===== src/rtl/status_reg.sv =====
// rtl/status_reg.sv - 6502-style processor status register P with interrupt request sequencing.
// Optional decimal flag storage is enabled by defining STATUS_DECIMAL_EN.

package status_reg_pkg;
  typedef logic [7:0] data_t;

  typedef enum logic [3:0] {
    AADD, ASUB, AAND, AOR, AEOR, AASL, ALSR, AROL, AROR, AINC, ADEC, APASS
  } alu_t;

  localparam logic [2:0] FOP_NONE = 3'd0;
  localparam logic [2:0] FOP_CLC  = 3'd1;
  localparam logic [2:0] FOP_SEC  = 3'd2;
  localparam logic [2:0] FOP_CLI  = 3'd3;
  localparam logic [2:0] FOP_SEI  = 3'd4;
  localparam logic [2:0] FOP_CLD  = 3'd5;
  localparam logic [2:0] FOP_SED  = 3'd6;
  localparam logic [2:0] FOP_CLV  = 3'd7;
endpackage

module status_reg
  import status_reg_pkg::*;
#(
  parameter data_t P_RESET  = 8'h24,
  parameter int    NMI_SYNC = 2
) (
  input  logic       clk,
  input  logic       rst_n,
  input  logic       alu_valid,
  input  alu_t       alu_func,
  input  data_t      alu_a,
  input  data_t      alu_b,
  input  data_t      alu_out,
  input  logic       alu_c,
  input  logic       upd_nz,
  input  logic       upd_c,
  input  logic       upd_v,
  input  logic [2:0] flag_op,
  input  logic       pull_valid,
  input  data_t      pull_data,
  input  logic       push_b,
  output data_t      p_out,
  output data_t      p_push,
  output logic       c_flag,
  input  logic       irq_n,
  input  logic       nmi_n,
  output logic       int_req,
  output logic       int_nmi,
  input  logic       int_ack,
  input  logic       int_done
);

  typedef enum logic [1:0] {ST_IDLE, ST_REQ, ST_SERVICE} state_t;

  logic r_n, r_v, r_i, r_z, r_c;
  logic w_n_nx, w_v_nx, w_i_nx, w_z_nx, w_c_nx;
  logic w_d;
`ifdef STATUS_DECIMAL_EN
  logic r_d, w_d_nx;
`endif

  logic [NMI_SYNC-1:0] r_irq_sync, r_nmi_sync;
  logic                r_nmi_last, r_nmi_pend, w_nmi_pend_nx;
  logic                w_irq_s, w_nmi_fall, w_irq_act, w_ack;
  state_t              r_state, w_state_nx;
  data_t               w_v_add, w_v_sub;
  logic                w_unused;

  assign w_unused = ^pull_data[5:4];

`ifdef STATUS_DECIMAL_EN
  assign w_d = r_d;
`else
  assign w_d = 1'b0;
`endif

  assign w_irq_s    = r_irq_sync[NMI_SYNC-1];
  assign w_nmi_fall = r_nmi_last & ~r_nmi_sync[NMI_SYNC-1];
  assign w_irq_act  = ~w_irq_s & ~r_i;
  assign w_ack      = int_ack && (r_state == ST_REQ);

  assign w_v_add = ~(alu_a ^ alu_b) & (alu_a ^ alu_out);
  assign w_v_sub =  (alu_a ^ alu_b) & (alu_a ^ alu_out);

  // Write priority: pull, then explicit flag op, then ALU; ack then forces I regardless.
  always_comb begin
    w_n_nx = r_n;
    w_v_nx = r_v;
    w_i_nx = r_i;
    w_z_nx = r_z;
    w_c_nx = r_c;
`ifdef STATUS_DECIMAL_EN
    w_d_nx = r_d;
`endif
    if (pull_valid) begin
      w_n_nx = pull_data[7];
      w_v_nx = pull_data[6];
      w_i_nx = pull_data[2];
      w_z_nx = pull_data[1];
      w_c_nx = pull_data[0];
`ifdef STATUS_DECIMAL_EN
      w_d_nx = pull_data[3];
`endif
    end else if (flag_op != FOP_NONE) begin
      case (flag_op)
        FOP_CLC: w_c_nx = 1'b0;
        FOP_SEC: w_c_nx = 1'b1;
        FOP_CLI: w_i_nx = 1'b0;
        FOP_SEI: w_i_nx = 1'b1;
`ifdef STATUS_DECIMAL_EN
        FOP_CLD: w_d_nx = 1'b0;
        FOP_SED: w_d_nx = 1'b1;
`endif
        FOP_CLV: w_v_nx = 1'b0;
        default: ;
      endcase
    end else if (alu_valid) begin
      if (upd_nz) begin
        w_n_nx = alu_out[7];
        w_z_nx = (alu_out == '0);
      end
      if (upd_c) w_c_nx = alu_c;
      if (upd_v) begin
        if (alu_func == AADD)      w_v_nx = w_v_add[7];
        else if (alu_func == ASUB) w_v_nx = w_v_sub[7];
      end
    end
    if (w_ack) w_i_nx = 1'b1;
  end

  // A fresh NMI edge in the clearing cycle keeps the pending bit set.
  always_comb begin
    w_nmi_pend_nx = r_nmi_pend;
    if (w_nmi_fall)  w_nmi_pend_nx = 1'b1;
    else if (w_ack)  w_nmi_pend_nx = 1'b0;
  end

  always_comb begin
    w_state_nx = r_state;
    case (r_state)
      ST_IDLE:    if (r_nmi_pend || w_irq_act) w_state_nx = ST_REQ;
      ST_REQ:     if (int_ack) w_state_nx = ST_SERVICE;
                  else if (!r_nmi_pend && !w_irq_act) w_state_nx = ST_IDLE;
      ST_SERVICE: if (int_done) w_state_nx = ST_IDLE;
      default:    w_state_nx = ST_IDLE;
    endcase
  end

  always_ff @(posedge clk or negedge rst_n) begin
    if (!rst_n) begin
      r_n        <= P_RESET[7];
      r_v        <= P_RESET[6];
      r_i        <= P_RESET[2];
      r_z        <= P_RESET[1];
      r_c        <= P_RESET[0];
      r_irq_sync <= '1;
      r_nmi_sync <= '1;
      r_nmi_last <= 1'b1;
      r_nmi_pend <= 1'b0;
      r_state    <= ST_IDLE;
    end else begin
      r_n        <= w_n_nx;
      r_v        <= w_v_nx;
      r_i        <= w_i_nx;
      r_z        <= w_z_nx;
      r_c        <= w_c_nx;
      r_irq_sync <= {r_irq_sync[NMI_SYNC-2:0], irq_n};
      r_nmi_sync <= {r_nmi_sync[NMI_SYNC-2:0], nmi_n};
      r_nmi_last <= r_nmi_sync[NMI_SYNC-1];
      r_nmi_pend <= w_nmi_pend_nx;
      r_state    <= w_state_nx;
    end
  end

`ifdef STATUS_DECIMAL_EN
  always_ff @(posedge clk or negedge rst_n) begin
    if (!rst_n) r_d <= P_RESET[3];
    else        r_d <= w_d_nx;
  end
`endif

  assign p_out   = {r_n, r_v, 1'b1, 1'b0, w_d, r_i, r_z, r_c};
  assign p_push  = {p_out[7:5], push_b, p_out[3:0]};
  assign c_flag  = r_c;
  assign int_req = (r_state == ST_REQ);
  assign int_nmi = r_nmi_pend;

endmodule

===== config.mk =====
export PLATFORM = ihp-sg13g2
export DESIGN_NAME = status_reg
export DESIGN_NICKNAME = d
export VERILOG_FILES = /design/src/rtl/status_reg.sv
export SDC_FILE = /design/constraint.sdc
export NUM_CORES = 1
export LEC_CHECK = 0
export BUFFER_PORTS_ARGS = -buffer_cell sg13g2_buf_2
export CORE_AREA = 20 20 83 86
export CTS_BUF_LIST = sg13g2_buf_2 sg13g2_buf_4 sg13g2_buf_8
export DETAILED_ROUTE_END_ITERATION = 12
export DIE_AREA = 0 0 103 106
export PLACE_DENSITY = 0.75
export SETUP_SLACK_MARGIN = 0.02
export SLEW_MARGIN = 20
export SYNTH_ARGS = -nofsm -noshare
export SYNTH_HDL_FRONTEND = slang
export SYNTH_SLANG_ARGS = --single-unit
export TNS_END_PERCENT = 10

===== constraint.sdc =====
create_clock -name clk -period 0.9 [get_ports clk]
set_clock_uncertainty 0.1 [all_clocks]
set_input_delay 0 -clock clk [delete_from_list [all_inputs] [get_ports clk]]
set_output_delay 0 -clock clk [all_outputs]
set_load 0.02 [all_outputs]

==> results.md, run 1 <==
- Root Driver: buf_2
- Clock latency on the worst-skew pair: approximately 0.17 ns
- Initial antenna violation count: 0
- Vias in the first global route: between 700 and 800
- Yosys reg bits: 13
- Hold WC Path Type: in -> reg
- Status: finished clean
- Share of the synthesized area in the top cell type: just under 50%
- Max-slew violation count: 0
- Max-fanout violation count: 0
- Synth top area cells: dfrbpq_1 (49%), buf_1 (9.5%), mux2_1 (7.0%)
- PortBufs: between 40 and 50
- First-pass GRT wire length: 5.28 mm
- Sink Count: 13
- Metal2 wire length: 2.10 mm
- Startpoint type of the worst setup path: input pin
- Sequential share of the synthesized area: roughly half
- Fill cell count: 230
- Yosys cell types: 22
- Mean Syn Cell Area: 15.7 um^2
- Slew @ Worst Pin: 0.142 ns
- Tap Count: 0
- CP max FO: 4
- Crit end category: register
- Starting Density: between 30 and 40%
- Leakage: between 0.1 and 0.15 uW
- Die Wd: a little over 100 um
- Final instance area: roughly 1900 um^2
- RR Endpoint: int_nmi
- CORE AREA: roughly 3800 um^2
- Die Footprint: approximately 11000 um^2
- Number of remaining DRC errors: 0
- Metal3 wire len: roughly 1.2 mm
- Achievable clock frequency: about 1.2 GHz
- DP Area: approximately 1700 um^2
- CP required: 0.85 ns
- Via/cell ratio: around 5
- Hold path startpoint: alu_out[3]
- Hold slack: about 0.015 ns
- Worst path arrival time: 0.77 ns
- Vias: about 690
- Diode count: 0
- Routability cong.: 0.530
- Top post-synthesis cells by count: buf_1 (17), dfrbpq_1 (13), a21oi_1 (8)
- # resized after CTS: 0
- Cell count after synthesis: between 80 and 90
- Layout cell share with drive strength beyond 1: between 30% and 40%
- Final setup fails: 0
- TNS Setup: 0 ns
- Final period util: approximately nine tenths
- DRT iter0 DRCs: 39
- Top-level I/O count: 71
- CTS Buf Count: 3
- Dpl cells: 120
- Final wirelength: 3.38 mm
- Final Hold Fails: 0
- Hold endpoint: r_z
- Largest net degree at the start of global routing: 9
- Predominant post-synthesis flop cell: dfrbpq_1
- Power Dens Cells: between 700 and 800 nW/um^2
- Tot GR Track Use: 4.59%
- Most instantiated library cell after synthesis: buf_1
- Number of core rows: 16
- WL Metal4: 24 um
- Post-Syn Area: approximately 1300 um^2
- Setup CP Type: in -> reg
- Max-cap violations: 0
- Clk buf depth: 2
- Tmin final: slightly above 0.8 ns
- FF-to-FF path depth: 2
- Wire per inst: approximately 24 um
- Layout Cells excl Fill: 139
- Die Y: around 110 um
- Worst hold stages: 6
- R2r setup slk: between 0.15 and 0.2 ns
- Worst-path clk slew: about 0.070 ns
- Number of antenna-violating nets in the routed design: 0
- DRT Pass-1 Iters: 4
- CTS tree: done
- Synth warnings: 1
- Leading area contributor after synthesis: dfrbpq_1
- Congestion Overflow GR: 0
- Fin nets: 192
- VDD IR max: slightly above 3 mV
- Placed wire-length estimate: 2.68 mm
- Unrepaired setup endpoints after global routing: no
- Worst r2r src: r_state[1]
- Layout Area Growth over Synthesis: 47.7%
- Htree depth: 1
- Relative slew slack: a little over nine tenths
==> cell usage in the layout, fill, tap and decap left out <==
cell / netlist / layout
a21o_1: 2 / 2
a21oi_1: 8 / 8
a22oi_1: 1 / 1
buf_1: 17 / 5
buf_2: 0 / 50
dfrbpq_1: 13 / 13
dlygate4sd3_1: 0 / 14
inv_1: 5 / 6
mux2_1: 5 / 5
nand2_1: 2 / 2
nand2b_1: 2 / 2
nand3_1: 2 / 2
nand3b_1: 2 / 2
nand4_1: 1 / 1
nor2_1: 3 / 3
nor2b_1: 7 / 7
nor3_1: 2 / 2
nor3_2: 1 / 1
nor4_1: 3 / 3
nor4_2: 1 / 1
o21ai_1: 3 / 3
tiehi: 1 / 2
tielo: 1 / 3
xor2_1: 1 / 1
==> stage by stage <==
stage / power, uW / util (%) / setup slack, ns
floorplan: 1160 / - / 0.107
global placement: 1300 / 43.9 / -0.00509
detailed placement: 1310 / 43.9 / -0.0136
CTS: 1520 / 50.9 / 0.142
global route: 1580 / 51.1 / 0.0292
finish: 1510 / 51.1 / 0.0806
==> worst max path at each step <==
stage,startpoint,endpoint,cells past startpoint
2_1_floorplan,alu_func[2],r_v,5
4_1_cts,pull_valid,r_v,5
6_report,pull_valid,r_v,5
3_3_place_gp,alu_func[2],r_v,6
3_5_place_dp,alu_func[2],r_v,6
5_1_grt,pull_valid,r_v,5
==> area by class of cell <==
cell class | instances | area (um^2) | share of cell area [%]
tie cells | 5 | 36.3 | 1.88
multi-input cells | 46 | 503 | 26.1
repair buffers | 66 | 691 | 35.9
clock inverters | 1 | 5.44 | 0.282
flip-flops and latches | 13 | 637 | 33.1
clock buffers | 3 | 27.2 | 1.41
inverters | 5 | 27.2 | 1.41
==> state kept, by name, summed over array words and instances, names as in the netlist <==
signal,flops
r_n,1
r_z,1
c_flag,1
r_state,2
r_irq_sync,2
r_nmi_sync,2
r_v,1
r_i,1
int_nmi,1
r_nmi_last,1
==> critical path, stage by stage <==
cell and delay, ns:
buf_2 0.08, dlygate4sd3_1 0.41, nand3b_1 0.13, buf_1 0.09
a21oi_1 0.07
==> logic make-up after synthesis <==
logic type,after synthesis,share of synthesized area [%]
simple gates,26,20.0
buf+inv,22,11.5
compound gates,14,10.4
flops,13,48.8
mux,5,6.95
other cells,2,1.11
xor+xnor,1,1.11
==> power by group <==
group | internal (uW) | switching (uW)
Combinational | 212 | 181
Clock | 70.2 | 110
Sequential | 891 | 47.1
==> routing by layer <==
| layer | track usage, % | share of wire (%) | vias to the layer above |
|---|---|---|---|
| Metal4 | 0 | 0.71 | 0 |
| Metal2 | 13.2 | 62 | 307 |
| Metal1 | - | - | 383 |
| Metal3 | 6.25 | 37 | 4 |
| Metal5 | 0 | 0 | - |
==> repair_timing <==
action                                 4_1_cts  5_1_grt
setup endpoints to repair                    0        1
endpoints found under the hold margin       15        0
hold buffers                                14        0
setup buffers                                0        1
Note: power is estimated with default switching activity, not from simulation.
==> run 2, diff against run 1 <==
--- a/config.mk
+++ b/config.mk
@@ -7,9 +7,9 @@
 export LEC_CHECK = 0
 export BUFFER_PORTS_ARGS = -buffer_cell sg13g2_buf_2
-export CORE_AREA = 20 20 83 86
+export CORE_MARGIN = 20
+export CORE_UTILIZATION = 30
 export CTS_BUF_LIST = sg13g2_buf_2 sg13g2_buf_4 sg13g2_buf_8
 export DETAILED_ROUTE_END_ITERATION = 12
-export DIE_AREA = 0 0 103 106
-export PLACE_DENSITY = 0.75
+export PLACE_DENSITY = 0.69
 export SETUP_SLACK_MARGIN = 0.02
 export SLEW_MARGIN = 20
==> constraint.sdc (replaced) <==
create_clock -name clk -period 0.9 [get_ports clk]
set_clock_uncertainty 0.1 [all_clocks]
set_input_delay 0.135 -clock clk [delete_from_list [all_inputs] [get_ports clk]]
set_output_delay 0.135 -clock clk [all_outputs]
set_load 0.02 [all_outputs]
==> run 2 against run 1 <==
  * Register-to-register slack is essentially flat
  * Final cell count shrank 3.6%
  * Combinational power shrank 5.1%
  * Cell area shrank 6.2%
  * Hold slack gained 0.014 ns
  * Largest power group unchanged
  * Core utilization shrank 5.6 points
  * Critical path type unchanged
==> results.md, run 2 (synthesized netlist as in run 1, its figures left out) <==
- Final instance area: 1810 um^2 (-6.2%)
- Commonest non-fill, non-tap cell in the layout: buf_2
- Unrepaired setup endpoints after global routing: yes
- Slew @ Worst Pin: 0.171 ns (+0.0283 ns)
- Fill cell count: 247 (+7.4%)
- DP Area: 1710 um^2 (+3.1%)
- DRT iter0 DRCs: 21 (-46%)
- Vias in the first global route: 700 (-7.0%)
- Setup bufs post-CTS: 0 (unchanged)
- Achievable clock frequency: 1.17 GHz (-3.8%)
- Max-fanout violation count: 0 (unchanged)
- Largest net degree at the start of global routing: 9 (unchanged)
- Congestion Overflow GR: 0 (unchanged)
- Tap Count: 0 (unchanged)
- Root Driver: buf_2
- PortBufs: 46 (unchanged)
- Routability cong.: 0.509 (-4.1%)
- Slowest stage delay, CP: 0.17 ns (-0.24 ns)
- Power Dens Cells: 826 nW/um^2 (+5.3%)
- Worst path arrival time: 0.81 ns (+0.04 ns)
- Vias: 653 (-5.9%)
- Top-level I/O count: 71 (unchanged)
- Final wirelength: 3.12 mm (-7.7%)
- Die Y: 106 um (about the same)
- Fin nets: 187 (-2.6%)
- Most frequent cells in the layout: buf_2 (49), dfrbpq_1 (12), buf_1 (11), a21oi_1 (8), nor2b_1 (7)
- CP max stage cell: mux2_1
- Leakage: 0.145 uW (+14%)
- Layout Cells excl Fill: 134 (-3.6%)
- Diode count: 0 (unchanged)
- Die Wd: 106 um (+2.9%)
- CTS Buf Count: 3 (unchanged)
- Number of antenna-violating nets in the routed design: 0 (unchanged)
- CORE AREA: 3980 um^2 (+5.4%)
- Max-cap violations: 0 (unchanged)
- Tot GR Track Use: 4.23% (-0.36 points)
- Number of core rows: 16 (unchanged)
- Setup CP Type: in -> reg
- Largest regs: r_irq_sync: 2 flops, r_nmi_sync: 2 flops, r_state: 2 flops
- DRT Pass-1 Iters: 4 (unchanged)
- Worst Setup Slack, final: 0.0481 ns (-0.0325 ns)
- Relative slew slack: 93.2% (-1.1 points)
- Htree depth: 1 (unchanged)
- Final setup fails: 0 (unchanged)
- Final period util: 94.7% (+3.6 points)
- Die Footprint: 11200 um^2 (+2.8%)
- Finished Core Util: 45.4% (-5.6 points)
- Clock latency on the worst-skew pair: 0.17 ns (about the same)
- Startpoint type of the worst setup path: input pin
- Final Hold Fails: 0 (unchanged)
- Layout cell share with drive strength beyond 1: 39.6% (+2.1 points)
- Max-slew violation count: 0 (unchanged)
- CTS tree: done
- CP max FO: 2 (-2)
- Initial antenna violation count: 0 (unchanged)
- VDD IR max: 4.81 mV (+56%)
- Number of remaining DRC errors: 0 (unchanged)
- Hold WC Path Type: in -> reg
- Dpl cells: 127 (+5.8%)
- Starting Density: 32.8% (-1.8 points)
- CP required: 0.86 ns (about the same)
- Sink Count: 13 (unchanged)
- Tmin final: 0.852 ns (+0.0325 ns)
- Via/cell ratio: 4.87 (-2.4%)
- Dpl ws: -0.150 ns (-0.136 ns)
- Status: finished clean
- Crit end category: register
- Layout Area Growth over Synthesis: 38.5%
- Worst-path clk slew: 0.07 ns (about the same)
- Wire per inst: 23.3 um (-4.2%)
- Placed wire-length estimate: 2.72 mm (+1.6%)
- First-pass GRT wire length: 4.92 mm (-6.8%)
- Critical path, cell by cell: buf_2 > nor4_2 > xor2_1 > mux2_1 > a22oi_1 > a21oi_1
- Clk buf depth: 2 (unchanged)
## run 2: changes by cell type in the layout (fill, tap and decap cells not counted)
cell           change
dlygate4sd3_1     -11
buf_1              +6
buf_2              -1
buf_8              +1
dfrbpq_1           -1
dfrbpq_2           +1
## run 2: area by class of cell
cell class	instances	area [um^2]	area share, %
Clock buffer	3	27.2	1.51
Multi-Input combinational cell	46	503	27.8
Timing Repair Buffer	61	570	31.5
Clock inverter	1	5.44	0.301
Sequential cell	13	639	35.3
Inverter	5	27.2	1.51
Tie cell	5	36.3	2.01
## run 2: layer usage
layer   global-route usage (%)  up-vias  wire [um]
Metal1                       -      372          -
Metal2                    11.8      273       1910
Metal3                    5.92        8       1180
Metal4                       0        0         23
Metal5                       0        -          0
## run 2: power by group
| group | internal (uW) | total (uW) | switching, uW |
|---|---|---|---|
| combinational | 193 | 373 | 180 |
| sequential | 895 | 941 | 45.6 |
| clock | 70.2 | 178 | 108 |
| total | 1160 | 1490 | 334 |
## run 2: metrics by stage
step	total power [uW]	hold WS, ns	TNS, ns
floorplan	1160	0.0836	-0.0267
global placement	1300	0.0839	-0.296
detailed placement	1320	0.0848	-0.395
CTS	1500	0.00250	0
global route	1570	0.0178	-0.00493
finish	1490	0.0289	0
## run 2: critical path, delay by kind of cell
family                    cells  cell delay, ns
muxes                         1            0.17
and+or+nand+nor               1            0.15
xor gates and xnor gates      1            0.15
AOI/OAI and AO/OA             2            0.14
buffers and inverters         1            0.07
## run 2: what timing repair did
item / CTS / global route
resized for setup: 0 / 2
hold buffers: 2 / 1
setup endpoints to repair: 0 / 3
hold endpoints to repair: 2 / 1
## run 2: worst paths after layout
kind	startpoint	end	slack, ns	depth (start not counted)
setup / recovery	alu_func[3]	r_v	0.05	6
hold / removal	pull_data[1]	r_z	0.03	3
setup reg to reg	r_state[1]	int_nmi	0.17	2
hold reg to reg	r_nmi_sync[0]	r_nmi_sync[1]	0.10	0
max in group asynchronous	rst_n	r_nmi_last	0.42	2
min in group asynchronous	rst_n	r_irq_sync[0]	0.09	1
==> run 3, diff against run 2 <==
Settings changed: ABC_AREA set to 1, PLACE_DENSITY 0.69 to 0.68.
==> run 3 against run 2 <==
  * Power up 5.8%
  * Clock power up 3%
  * Area after synthesis up 2.4%
  * Sequential share of layout area is 0.87 points lower
  * Die area grew 1.5%
  * Final cell count is 13% higher
  * Largest cell class unchanged
==> results.md, run 3 <==
- Share of the synthesized area in the top cell type: 47.7% (-1.1 points)
- Hold WC Path Type: in -> reg
- Final Total Pwr: 1580 uW (+5.8%)
- Post-synthesis simple-gate area fraction: 27.9% (+7.8 points)
- Initial antenna violation count: 0 (unchanged)
- VDD IR max: 5.55 mV (+15%)
- Commonest non-fill, non-tap cell in the layout: buf_2
- Tap Count: 0 (unchanged)
- Main combinational cell family by area after synthesis: simple AND/OR/NAND/NOR gates
- Vias: 758 (+16%)
- Htree depth: 1 (unchanged)
- Number of remaining DRC errors: 0 (unchanged)
- Area share of xor/xnor cells in the synthesized design: 0% (-1.1 points)
- Top post-synthesis cells by count: buf_1 (16), nand2_1 (16), dfrbpq_1 (13)
- Yosys cell types: 19 (-14%)
- Die Footprint: 11400 um^2 (+1.5%)
- Final Hold Fails: 0 (unchanged)
- Relative slew slack: 94.0% (+0.78 points)
- Number of antenna-violating nets in the routed design: 0 (unchanged)
- Worst path arrival time: 0.60 ns (-0.21 ns)
- Power Dens Cells: 852 nW/um^2 (+3.2%)
- Layout Area Growth over Synthesis: 38.7%
- Setup CP Type: reg -> out
- Congestion Overflow GR: 0 (unchanged)
- Tmin final: 0.836 ns (-0.0157 ns)
- Tot GR Track Use: 4.37% (+0.13 points)
- Max-slew violation count: 0 (unchanged)
- Achievable clock frequency: 1.20 GHz (+1.9%)
- Status: finished clean
- Number of core rows: 16 (unchanged)
- CTS Buf Count: 3 (unchanged)
- Wire per inst: 22.8 um (-2.1%)
- Sequential share of the synthesized area: 47.7% (-1.1 points)
- Mean Syn Cell Area: 13.2 um^2 (-16%)
- Final wirelength: 3.44 mm (+10%)
- Unrepaired setup endpoints after global routing: no
- Synth top area cells: dfrbpq_1 (48%), buf_1 (8.7%), nand2_1 (8.7%)
- Largest regs: r_irq_sync: 2 flops, r_nmi_sync: 2 flops, r_state: 2 flops
- Cell count after synthesis: 101 (+22%)
- Slew @ Worst Pin: 0.151 ns (-0.0197 ns)
- Die Y: 107 um (+0.73%)
- Yosys reg bits: 13 (unchanged)
- Starting Density: 33.3% (+0.53 points)
- Layout cell share with drive strength beyond 1: 37.7% (-1.8 points)
- Final period util: 92.9% (-1.7 points)
- Max-fanout violation count: 0 (unchanged)
- Vias in the first global route: 850 (+21%)
- TNS Setup: 0 ns (unchanged)
- Placed wire-length estimate: 2.90 mm (+6.7%)
- DRT Pass-1 Iters: 4 (unchanged)
- CORE AREA: 4010 um^2 (+0.73%)
- Leading area contributor after synthesis: dfrbpq_1
- Worst-path clk slew: 0.07 ns (about the same)
- Sink Count: 13 (unchanged)
- Multiplexer share of the synthesized area: 0% (-7.0 points)
- Via/cell ratio: 5.02 (+3.0%)
- Top-level I/O count: 71 (unchanged)
- Largest net degree at the start of global routing: 9 (unchanged)
- Fill cell count: 256 (+3.6%)
- Fin nets: 204 (+9.1%)
- CP max FO: 3 (+1)
- Clk buf depth: 2 (unchanged)
- Final setup fails: 0 (unchanged)
- Die Wd: 107 um (+0.73%)
- Clock latency on the worst-skew pair: 0.17 ns (about the same)
- Max-cap violations: 0 (unchanged)
- PortBufs: 46 (unchanged)
- Post-Syn Area: 1340 um^2 (+2.4%)
- Most frequent cells in the layout: buf_2 (49), nand2_1 (16), inv_1 (12), dfrbpq_1 (12)
- CTS tree: done
- Synth warnings: 1 (unchanged)
- First-pass GRT wire length: 5.28 mm (+7.5%)
- Crit end category: output port
- Diode count: 0 (unchanged)
- DRT iter0 DRCs: 33 (+57%)
- Complex-gate fraction of the synthesized area: 9.24% (-1.2 points)
- Routability cong.: 0.592 (+16%)
- Startpoint type of the worst setup path: register
- Root Driver: buf_2
- Leakage: 0.143 uW (-0.85%)
- Predominant post-synthesis flop cell: dfrbpq_1
- CP required: 0.66 ns (-0.20 ns)
## run 3: power by group
group	internal [uW]	total, uW	switching, uW
Combinational	216	457	241
Clock	70.3	183	112
Sequential	899	940	40.9
## run 3: logic make-up (layout without fill, tap and decap cells)
group	Yosys count	after routing
AO/OA/AOI/OAI	13	13
buffers and inverters	29	76
flip-flops	13	13
other	2	5
AND/OR/NAND/NOR	44	44
## run 3: what timing repair did
action	in CTS	in global routing
pin swaps	0	1
endpoints found under the hold margin	2	2
hold buffers	2	2
endpoints found under the setup margin	1	1
resized for setup	1	3
setup buffers	0	2
## run 3: worst paths after layout
path / from / endpoint / slack (ns) / cells after the start
worst max register to register: r_state[0] / r_i / 0.15 / 4
worst max-delay path: r_state[0] / int_req / 0.06 / 3
worst min register to register: r_nmi_sync[0] / r_nmi_sync[1] / 0.10 / 0
worst min-delay path: int_ack / r_i / 0.03 / 2
max in group asynchronous: rst_n / r_state[1] / 0.45 / 2
min in group asynchronous: rst_n / r_z / 0.08 / 1
## run 3: layer usage
layer	part of all wire [%]	GRT usage, %	wire length [um]	vias up
Metal5	0	0	0	-
Metal4	0.35	0.0435	12	0
Metal2	54	10.4	1870	336
Metal1	-	-	-	416
Metal3	45	7.37	1550	6
## run 3: layout make-up
| type | count | area, um^2 | share of cell area (%) |
|---|---|---|---|
| sequential | 13 | 639 | 34.5 |
| clock buffer | 3 | 27.2 | 1.47 |
| multi-input combinational | 57 | 499 | 26.9 |
| inverter | 13 | 74.4 | 4.02 |
| timing repair buffer | 59 | 572 | 30.9 |
| clock inverter | 1 | 5.44 | 0.294 |
| tie | 5 | 36.3 | 1.96 |
## run 3: critical path, cell delays in order (launching register included)
cell	delay [ns]
dfrbpq_2	0.21
inv_2	0.04
nor2_2	0.09
buf_8	0.10
## run 3: through the flow
step / hold slack (ns) / setup WS [ns] / cells / util, % / cell area [um^2]
after floorplan: 0.0836 / 0.103 / 104 / - / 1360
after global placement: 0.0852 / -0.0191 / 141 / 42.9 / 1720
after detailed placement: 0.0858 / -0.0392 / 141 / 42.9 / 1720
after CTS: 0.00117 / 0.0408 / 147 / 44.6 / 1790
after global routing: 0.0189 / 0.0177 / 151 / 46.2 / 1850
final: 0.0316 / 0.0638 / 151 / 46.2 / 1850
